==> config.mk <==
export PLATFORM = ihp-sg13g2
export DESIGN_NAME = ddr4_cmd_sequencer
export DESIGN_NICKNAME = d
export VERILOG_FILES = /design/src/rtl/ddr4_cmd_sequencer.sv
export SDC_FILE = /design/constraint.sdc
export NUM_CORES = 1
export LEC_CHECK = 0
export BUFFER_PORTS_ARGS = -buffer_cell sg13g2_buf_1
export CAP_MARGIN = 15
export CORE_ASPECT_RATIO = 1.75
export CORE_MARGIN = 30
export CORE_UTILIZATION = 42
export DETAILED_ROUTE_END_ITERATION = 8
export HOLD_SLACK_MARGIN = 0.05
export PLACE_DENSITY = 0.8
export SLEW_MARGIN = 10
export SYNTH_ARGS = -nofsm -noshare
export SYNTH_HDL_FRONTEND = slang
export SYNTH_SLANG_ARGS = --single-unit
==> constraint.sdc <==
create_clock -name ck_t -period 2.1 [get_ports ck_t]
set_clock_uncertainty 0.1 [all_clocks]
set_input_delay 0.63 -clock ck_t [delete_from_list [all_inputs] [get_ports ck_t]]
set_output_delay 0.63 -clock ck_t [all_outputs]
set_load 0.02 [all_outputs]
==> src/rtl/ddr4_cmd_sequencer.sv <==
// Single-request DDR4 command sequencer: ACT -> RD/WR -> burst -> PRE, one open row at a time.
// Command/control outputs are registered from the next state; dq_out follows wdata during write beats.
module ddr4_cmd_sequencer #(
  parameter int ADDRWIDTH     = 17,
  parameter int BANKGROUPS    = 4,
  parameter int BGWIDTH       = $clog2(BANKGROUPS),
  parameter int BANKSPERGROUP = 4,
  parameter int BAWIDTH       = $clog2(BANKSPERGROUP),
  parameter int COLS          = 1024,
  parameter int CADDRWIDTH    = $clog2(COLS),
  parameter int DQWIDTH       = 72,
  parameter int BL            = 8,
  parameter int T_RCD         = 15,
  parameter int T_CL          = 15,
  parameter int T_CWL         = 11,
  parameter int T_RP          = 15,
  parameter int INIT_CYCLES   = 5
) (
  input  logic                  ck_t,
  input  logic                  reset_n,
  input  logic                  req_valid,
  output logic                  req_ready,
  input  logic                  req_write,
  input  logic [BGWIDTH-1:0]    req_bg,
  input  logic [BAWIDTH-1:0]    req_ba,
  input  logic [ADDRWIDTH-1:0]  req_row,
  input  logic [CADDRWIDTH-1:0] req_col,
  input  logic [DQWIDTH-1:0]    wdata,
  output logic                  wdata_ready,
  output logic                  rd_strobe,
  output logic                  busy,
  output logic                  cke,
  output logic                  cs_n,
  output logic                  act_n,
  output logic [ADDRWIDTH-1:0]  A,
  output logic [BGWIDTH:0]      bg,
  output logic [BAWIDTH:0]      ba,
  output logic [DQWIDTH-1:0]    dq_out,
  output logic                  dq_oe
);

  localparam int CNT_W = 16;
  localparam logic [CNT_W-1:0] INIT_LAST = CNT_W'(INIT_CYCLES - 1);
  localparam logic [CNT_W-1:0] TRCD_LAST = CNT_W'(T_RCD - 2);
  localparam logic [CNT_W-1:0] CL_LAST   = CNT_W'(T_CL - 2);
  localparam logic [CNT_W-1:0] CWL_LAST  = CNT_W'(T_CWL - 2);
  localparam logic [CNT_W-1:0] BL_LAST   = CNT_W'(BL - 1);
  localparam logic [CNT_W-1:0] TRP_LAST  = CNT_W'(T_RP - 2);

  typedef enum logic [3:0] {
    ST_INIT, ST_IDLE, ST_ACT, ST_TRCD, ST_CAS, ST_CASLAT, ST_BURST, ST_PRE, ST_TRP
  } state_t;

  state_t                  state_r, state_s;
  logic [CNT_W-1:0]        cnt_r, cnt_s;
  logic                    accept_s;
  logic                    wr_r, wr_s;
  logic [BGWIDTH-1:0]      bg_lat_r, bg_lat_s;
  logic [BAWIDTH-1:0]      ba_lat_r, ba_lat_s;
  logic [ADDRWIDTH-1:0]    row_r, row_s;
  logic [CADDRWIDTH-1:0]   col_r, col_s;

  logic                    cke_r, cs_n_r, cs_n_s, act_n_r, act_n_s;
  logic [ADDRWIDTH-1:0]    a_r, a_s;
  logic [BGWIDTH:0]        bg_r, bg_s;
  logic [BAWIDTH:0]        ba_r, ba_s;
  logic                    dq_oe_r, dq_oe_s, wdata_ready_r, wdata_ready_s;
  logic                    rd_strobe_r, rd_strobe_s, req_ready_r, req_ready_s, busy_r, busy_s;

  // A16..A14 carry RAS_n/CAS_n/WE_n; A10 low selects no auto-precharge
  function automatic logic [ADDRWIDTH-1:0] cas_addr(input logic wr, input logic [CADDRWIDTH-1:0] col);
    logic [ADDRWIDTH-1:0] a;
    a = {ADDRWIDTH{1'b0}};
    a[CADDRWIDTH-1:0] = col;
    a[10] = 1'b0;
    if (wr) begin
      a[16:14] = 3'b100;
    end else begin
      a[16:14] = 3'b101;
    end
    return a;
  endfunction

  function automatic logic [ADDRWIDTH-1:0] pre_addr();
    logic [ADDRWIDTH-1:0] a;
    a = {ADDRWIDTH{1'b0}};
    a[16:14] = 3'b010;
    return a;
  endfunction

  assign accept_s = (state_r == ST_IDLE) && req_valid;

  // Request fields as they will be after this edge (fresh on acceptance)
  always_comb begin
    if (accept_s) begin
      wr_s     = req_write;
      bg_lat_s = req_bg;
      ba_lat_s = req_ba;
      row_s    = req_row;
      col_s    = req_col;
    end else begin
      wr_s     = wr_r;
      bg_lat_s = bg_lat_r;
      ba_lat_s = ba_lat_r;
      row_s    = row_r;
      col_s    = col_r;
    end
  end

  // State, counter and latched request registers
  always_ff @(posedge ck_t or negedge reset_n) begin
    if (!reset_n) begin
      state_r  <= ST_INIT;
      cnt_r    <= {CNT_W{1'b0}};
      wr_r     <= 1'b0;
      bg_lat_r <= {BGWIDTH{1'b0}};
      ba_lat_r <= {BAWIDTH{1'b0}};
      row_r    <= {ADDRWIDTH{1'b0}};
      col_r    <= {CADDRWIDTH{1'b0}};
    end else begin
      state_r  <= state_s;
      cnt_r    <= cnt_s;
      wr_r     <= wr_s;
      bg_lat_r <= bg_lat_s;
      ba_lat_r <= ba_lat_s;
      row_r    <= row_s;
      col_r    <= col_s;
    end
  end

  // Next state; the counter restarts from zero on every state change
  always_comb begin
    state_s = state_r;
    case (state_r)
      ST_INIT:   if (cnt_r == INIT_LAST) state_s = ST_IDLE; else state_s = ST_INIT;
      ST_IDLE:   if (req_valid) state_s = ST_ACT; else state_s = ST_IDLE;
      ST_ACT:    state_s = ST_TRCD;
      ST_TRCD:   if (cnt_r == TRCD_LAST) state_s = ST_CAS; else state_s = ST_TRCD;
      ST_CAS:    state_s = ST_CASLAT;
      ST_CASLAT: if (cnt_r == (wr_r ? CWL_LAST : CL_LAST)) state_s = ST_BURST; else state_s = ST_CASLAT;
      ST_BURST:  if (cnt_r == BL_LAST) state_s = ST_PRE; else state_s = ST_BURST;
      ST_PRE:    state_s = ST_TRP;
      ST_TRP:    if (cnt_r == TRP_LAST) state_s = ST_IDLE; else state_s = ST_TRP;
      default:   state_s = ST_INIT;
    endcase
    if (state_s != state_r) begin
      cnt_s = {CNT_W{1'b0}};
    end else begin
      cnt_s = cnt_r + {{(CNT_W-1){1'b0}}, 1'b1};
    end
  end

  // Output decode from the next state so the registered pins line up with it
  always_comb begin
    cs_n_s        = 1'b1;
    act_n_s       = 1'b1;
    a_s           = {ADDRWIDTH{1'b0}};
    bg_s          = bg_r;
    ba_s          = ba_r;
    dq_oe_s       = 1'b0;
    wdata_ready_s = 1'b0;
    rd_strobe_s   = 1'b0;
    req_ready_s   = (state_s == ST_IDLE);
    busy_s        = (state_s != ST_IDLE) && (state_s != ST_INIT);
    case (state_s)
      ST_ACT: begin
        cs_n_s  = 1'b0;
        act_n_s = 1'b0;
        a_s     = row_s;
        bg_s    = {1'b0, bg_lat_s};
        ba_s    = {1'b0, ba_lat_s};
      end
      ST_CAS: begin
        cs_n_s = 1'b0;
        a_s    = cas_addr(wr_s, col_s);
        bg_s   = {1'b0, bg_lat_s};
        ba_s   = {1'b0, ba_lat_s};
      end
      ST_PRE: begin
        cs_n_s = 1'b0;
        a_s    = pre_addr();
        bg_s   = {1'b0, bg_lat_s};
        ba_s   = {1'b0, ba_lat_s};
      end
      ST_BURST: begin
        if (wr_s) begin
          dq_oe_s       = 1'b1;
          wdata_ready_s = 1'b1;
        end else begin
          rd_strobe_s   = 1'b1;
        end
      end
      default: begin
        cs_n_s = 1'b1;
      end
    endcase
  end

  // Registered DIMM and handshake outputs
  always_ff @(posedge ck_t or negedge reset_n) begin
    if (!reset_n) begin
      cke_r         <= 1'b0;
      cs_n_r        <= 1'b1;
      act_n_r       <= 1'b1;
      a_r           <= {ADDRWIDTH{1'b0}};
      bg_r          <= {(BGWIDTH+1){1'b0}};
      ba_r          <= {(BAWIDTH+1){1'b0}};
      dq_oe_r       <= 1'b0;
      wdata_ready_r <= 1'b0;
      rd_strobe_r   <= 1'b0;
      req_ready_r   <= 1'b0;
      busy_r        <= 1'b0;
    end else begin
      cke_r         <= 1'b1;
      cs_n_r        <= cs_n_s;
      act_n_r       <= act_n_s;
      a_r           <= a_s;
      bg_r          <= bg_s;
      ba_r          <= ba_s;
      dq_oe_r       <= dq_oe_s;
      wdata_ready_r <= wdata_ready_s;
      rd_strobe_r   <= rd_strobe_s;
      req_ready_r   <= req_ready_s;
      busy_r        <= busy_s;
    end
  end

  // Write data passes straight through while a write beat is on the bus
  always_comb begin
    if ((state_r == ST_BURST) && wr_r) begin
      dq_out = wdata;
    end else begin
      dq_out = {DQWIDTH{1'b0}};
    end
  end

  assign cke         = cke_r;
  assign cs_n        = cs_n_r;
  assign act_n       = act_n_r;
  assign A           = a_r;
  assign bg          = bg_r;
  assign ba          = ba_r;
  assign dq_oe       = dq_oe_r;
  assign wdata_ready = wdata_ready_r;
  assign rd_strobe   = rd_strobe_r;
  assign req_ready   = req_ready_r;
  assign busy        = busy_r;

endmodule

==> impl_results.md, run 1 <==
- Outcome: finished, violations left
- Failing checks: fanout limit
- Final core occ: 0.610
- CP startpoint: state_r[3]
- Hold worst-path end: ba[1]
- Top cells by area, synth: dfrbpq_1 (52%), and2_1 (12%), mux2_1 (5.5%)
- Final ANT Viol Nets: 0
- Post-synth top cells: and2_1 (81), dfrbpq_1 (63), inv_1 (23)
- Area after DPL: 0.00754 sq mm
- Final setup violation count: 0
- Die ar.: 0.0326 sq mm
- Minimum clock period: 2020 ps
- R2R Path End: cnt_r[12]
- Max IR drop VDD: 4.41 mV
- Ys Warns: 1
- Final Hold Violating Endpoints: 0
- Pins over their fanout limit: 1
- Hpwl dp: 16.3 mm
- Design area: 0.00844 sq mm
- Crit end category: primary output
- Synth top area share: 0.518
- Total Routing Usage GR: 0.0768
- First-pass GRT wire length: 26.1 mm
- Gate count of the mapped netlist: 339
- Post-synthesis cell area: 0.00595 sq mm
- Reg2reg path depth: 9
- Vias in the first global route: 3,042
- Gp weighted congestion: 0.669
- Worst Hold Path Cells: 1
- DRT Pass-1 Iters: 4
- Worst Setup Start Kind: flip-flop
- Core ar.: 0.0138 sq mm
- DRC Markers: 0
- Hold_buf cts: 0
- Flops & latches, synth: 63
- Mapped Avg Cell Area: 17.6 sq um
- Post-synth top area cell: dfrbpq_1
- Initial antenna violation count: 0
- N_diodes: 0
- Crit Path Max Fanout: 8
- Vias post-DR: 3,257
- Starting density of the core: 0.430
- Synth Flop Type: dfrbpq_1
- Clk sinks: 63
- Leak pwr: 398 nW
- Share of cells above drive strength 1: 0.145
- Row count: 41
- Grt ovf: 0
- Worst skew pair latency: 290 ps
- Die Height: 217 um
- Worst EP required: 1370 ps
- Worst hold slack: 219 ps
- Cell Count, Final, Fillers Out: 585
- Post-synth cell types: 34
- Number of I/O pins: 210
- WS Path Type: reg2out
- Worst-Margin Slew: 341 ps
- Most common cell in the netlist: and2_1
- DR vias/cell: 5.57
- Relative slew slack: 0.864
- Port Buf Inserts: 207
- Largest net degree at the start of global routing: 17
- Final net count: 693
- FILL cells: 707
- Post-synthesis sequential area ratio: 0.518
- # Taps: 0
- Total chip power: 3.38 mW
- Power Dens Cells: 401 mW/mm^2
- Area Growth Syn to Fin: 41.8%
- HP Class: reg2reg
- Crit path DAT: 1290 ps
- Die width: 150 um
- Max Fclk: 0.495 GHz
- Maximum clock path buffer count: 2
- Reg clk slew, reported paths: 30 ps
- RR Startpoint: state_r[3]
- R2R Setup Slk: 360 ps
- Root Buffer: buf_8
- H-tree depth: 4
- CTS tree: done
- Drt wl/cell: 32.6 um
- Num CTS Buffers: 17
- DR iter-0 viols: 197
- Slew Limit Fails: 0
- Tcrit/Tclk final: 0.962
- Dpl cells: 565
- Max-cap violations: 0
- RSZ-0062 raised after global routing: yes
- DRT Wirelength: 19.1 mm
- Hold Startpoint: ba[1]
[worst max-delay path, cell delays in order, from the launching register on]
cell and delay (ps):
dfrbpq_2 210, nand2b_1 110, nor3_1 110, buf_2 130, buf_4 120, buf_4 110
and2_1 100, buf_2 110
[layout make-up]
cell class / instances / area, sq um / share of cell area
clock buffers: 17 / 749 / 0.0887
clock inverters: 1 / 5.44 / 0.000645
inverters: 23 / 125 / 0.0148
multi-input cells: 227 / 2480 / 0.294
flip-flops and latches: 63 / 3090 / 0.366
tie cells: 3 / 21.8 / 0.00258
repair buffers: 251 / 1970 / 0.233
[registers in the layout, indices dropped and copies added (netlist names), 2 cells and up]
signal	cells
A	17
ba	2
ba_lat_r	2
bg	2
bg_lat_r	2
cnt_r	16
col_r	10
state_r	4
[layer usage]
layer | track usage | wire [um]
Metal5 | 0 | 17
Metal2 | 0.192 | 9130
Metal4 | 0.00275 | 763
Metal3 | 0.119 | 9150
[cell usage in the layout, fill, tap and decap left out, types with 2 or more instances in the layout]
cell type and instances:
tielo 2, buf_16 16, or2_1 2, dfrbpq_2 3, nand2b_1 4, nand4_1 2, o21ai_1 8, xnor2_1 10
a22oi_1 13, dfrbpq_1 60, and4_1 4, nor3_1 12, buf_1 199, nand3_1 5, nor4_1 6, mux2_1 18
nand2_1 14, a21o_1 3, buf_8 2, inv_1 24, a21oi_1 4, or3_1 2, nand3b_1 4, nor3_2 11
a221oi_1 2, nor2_1 9, buf_4 7, buf_2 44, and2_1 81, a21oi_2 2, or4_1 3, xor2_1 6
[power breakdown]
part | total, mW | internal [mW] | switching (mW)
logic | 0.173 | 0.0730 | 0.100
clock network | 1.54 | 1.14 | 0.403
registers | 1.67 | 1.66 | 0.00972
total | 3.38 | 2.87 | 0.512
[metrics by stage]
step	setup TNS (ps)	setup slack, ps
global route	-164	-22.7
floorplan	0	374
CTS	0	23.7
finish	0	78.9
global placement	0	191
detailed placement	0	168
[kinds of logic (layout without fill, tap and decap cells)]
group | count (synthesis) | in the layout | share of synthesized area
mux | 18 | 18 | 0.0549
xor+xnor | 16 | 16 | 0.0390
simple gates | 161 | 161 | 0.265
other cells | 2 | 3 | 0.00244
flops | 63 | 63 | 0.518
compound gates | 32 | 32 | 0.0581
buf+inv | 47 | 292 | 0.0622
[how the worst max path moves through the flow]
stage / slack (ps) / cells after the start / endpoint
2_1_floorplan: 370 / 5 / ba[1]
3_3_place_gp: 190 / 8 / cnt_r[15]
3_5_place_dp: 170 / 8 / cnt_r[12]
4_1_cts: 20 / 7 / dq_out[61]
5_1_grt: -20 / 7 / dq_out[35]
6_report: 80 / 7 / dq_out[69]
[timing repair]
item,CTS,global route
cloned,0,0
setup endpoints to repair,40,40
resized for setup,16,42
setup buffers,1,1
Power figures use the tool's default switching activity.
==> inputs of run 2 (changes only) <==
Settings changed: PLACE_DENSITY 0.8 to 0.86.
==> run 2 against run 1 <==
The run still ends with fanout limit unresolved. Register-to-register slack worse by 180 ps. Critical path depth did not move. Sequential power hardly changed. Combinational power is 2% higher. Core utilization rose by 0.73 points. Non-clock buffer count increased by 10. Final area rose by 1.2%. First-iteration DRC count increased by 24%. Fmax up 0.41%. Highest routed layer unchanged.
==> impl_results.md, run 2 (synthesized netlist as in run 1, its figures left out) <==
- H-tree depth: 4 (unchanged)
- Minimum clock period: 2010 ps (-8.25 ps)
- Hpwl dp: 16.6 mm (+1.9%)
- Max Fclk: 0.497 GHz (+0.41%)
- Failing checks: fanout limit
- Crit Path Max Fanout: 8 (unchanged)
- Pins over their fanout limit: 1 (unchanged)
- Clk sinks: 63 (unchanged)
- Worst-Margin Slew: 308 ps (-33.3 ps)
- Total Routing Usage GR: 0.0785 (+0.00169)
- DRT Pass-1 Iters: 4 (unchanged)
- Largest net degree at the start of global routing: 17 (unchanged)
- Relative slew slack: 0.877 (+0.0133)
- Worst EP required: 1370 ps (about the same)
- Starting density of the core: 0.430 (unchanged)
- Outcome: finished, violations left
- DR vias/cell: 5.71 (+2.6%)
- Crit end category: primary output
- Worst skew pair latency: 290 ps (about the same)
- Share of cells above drive strength 1: 0.153 (+0.00764)
- Maximum clock path buffer count: 2 (unchanged)
- Slowest stage delay, CP: 190 ps (-20 ps)
- Max-cap violations: 0 (unchanged)
- Final ANT Viol Nets: 0 (unchanged)
- Max FFs per register: 17 (unchanged)
- Row count: 41 (unchanged)
- Power Dens Cells: 399 mW/mm^2 (-0.41%)
- Die ar.: 0.0326 sq mm (unchanged)
- Port Buf Inserts: 207 (unchanged)
- Vias in the first global route: 3,138 (+3.2%)
- N_diodes: 0 (unchanged)
- Tcrit/Tclk final: 0.958 (-0.00393)
- Design area: 0.00855 sq mm (+1.2%)
- Area after DPL: 0.00756 sq mm (+0.14%)
- Crit path DAT: 1280 ps (about the same)
- Hold_buf cts: 0 (unchanged)
- Die Height: 217 um (unchanged)
- Reg clk slew, reported paths: 30 ps (about the same)
- Total chip power: 3.41 mW (+0.78%)
- Worst path most repeated cell: buf_2
- Worst Setup Start Kind: flip-flop
- Final Hold Violating Endpoints: 0 (unchanged)
- Slew Limit Fails: 0 (unchanged)
- # Taps: 0 (unchanged)
- Root Buffer: buf_8
- Core ar.: 0.0138 sq mm (unchanged)
- DRC Markers: 0 (unchanged)
- Num CTS Buffers: 17 (unchanged)
- Max IR drop VDD: 2.65 mV (-40%)
- DRT Wirelength: 20.2 mm (+5.9%)
- Vias post-DR: 3,399 (+4.4%)
- Most common cell after layout, fill and taps aside: buf_1
- Gp weighted congestion: 0.670 (+0.18%)
- First-pass GRT wire length: 26.6 mm (+2.0%)
- HP Class: reg2reg
- CP cell instances: nand2b_2 > nor3_2 > buf_2 > buf_8 > buf_1 > and2_1 > buf_2
- Worst path slowest cell: dfrbpq_1
- WS Path Type: reg2out
- Area Growth Syn to Fin: 43.6%
- DR iter-0 viols: 245 (+24%)
- Final net count: 703 (+1.4%)
- Drt wl/cell: 33.9 um (+4.1%)
- Leak pwr: 403 nW (+1.3%)
- Initial antenna violation count: 0 (unchanged)
- Final setup violation count: 0 (unchanged)
- Number of I/O pins: 210 (unchanged)
- Die width: 150 um (unchanged)
- CTS tree: done
- Most frequent cells in the layout: buf_1 (205), and2_1 (81), dfrbpq_1 (60), buf_2 (48), inv_1 (24)
- Grt ovf: 0 (unchanged)
==> run 2: cell types whose count changed in the layout (fill, tap and decap cells not counted) <==
| cell | before | now |
|---|---|---|
| buf_2 | 44 | 48 |
| nand2b_1 | 4 | 3 |
| buf_8 | 2 | 3 |
| nand2b_2 | 0 | 1 |
| buf_1 | 199 | 205 |
| nor3_1 | 12 | 11 |
| nor3_2 | 11 | 12 |
| buf_4 | 7 | 6 |
==> run 2: report_power, final <==
group,internal (mW),total [mW],switching [mW]
clock,1.14,1.56,0.423
combinational,0.0757,0.177,0.101
sequential,1.66,1.67,0.0112
total,2.87,3.41,0.535
==> run 2: worst paths after layout <==
path / startpoint / endpoint / slack [ps] / cells after the start
max in group asynchronous: reset_n / col_r[2] / 870 / 3
hold reg to reg: ba[1] / ba[1] / 210 / 1
setup reg to reg: state_r[0] / cnt_r[12] / 180 / 15
min in group asynchronous: reset_n / col_r[8] / 570 / 1
setup / recovery: state_r[3] / dq_out[4] / 90 / 7
hold / removal: ba[1] / ba[1] / 210 / 1
==> run 2: metrics by stage <==
stage	hold WS [ps]	cells	setup slack (ps)	util	TNS [ps]
final	215	595	87.2	0.618	0
after floorplan	201	340	374	-	0
after CTS	219	586	2.11	0.604	0
after global routing	227	595	-15.4	0.618	-29.5
after global placement	207	565	202	0.546	0
after detailed placement	210	565	143	0.546	0
==> run 2: final cells by class <==
| class | instances | area, sq um |
|---|---|---|
| clock inverter | 1 | 5.44 |
| clock buffer | 17 | 749 |
| sequential | 63 | 3090 |
| multi-input combinational | 227 | 2490 |
| inverter | 23 | 125 |
| timing repair buffer | 261 | 2060 |
| tie | 3 | 21.8 |
| fill | 662 | 5290 |
==> run 2: timing repair <==
action	CTS	global route
gates resized for setup	14	45
setup buffers	3	9
endpoints found under the setup margin	50	57
==> run 2: critical path: cells and delay by family, from the launching register on <==
family,cells,cell delay (ps)
buf+inv,4,440
flops,1,190
simple gates,3,350
==> run 2: routing by layer <==
layer	part of all wire	track usage	routed length (um)	vias to the layer above
Metal5	0.00025	0	5	-
Metal4	0.046	0.00137	932	2
Metal3	0.47	0.125	9560	152
Metal2	0.48	0.194	9690	1555
Metal1	-	-	-	1690
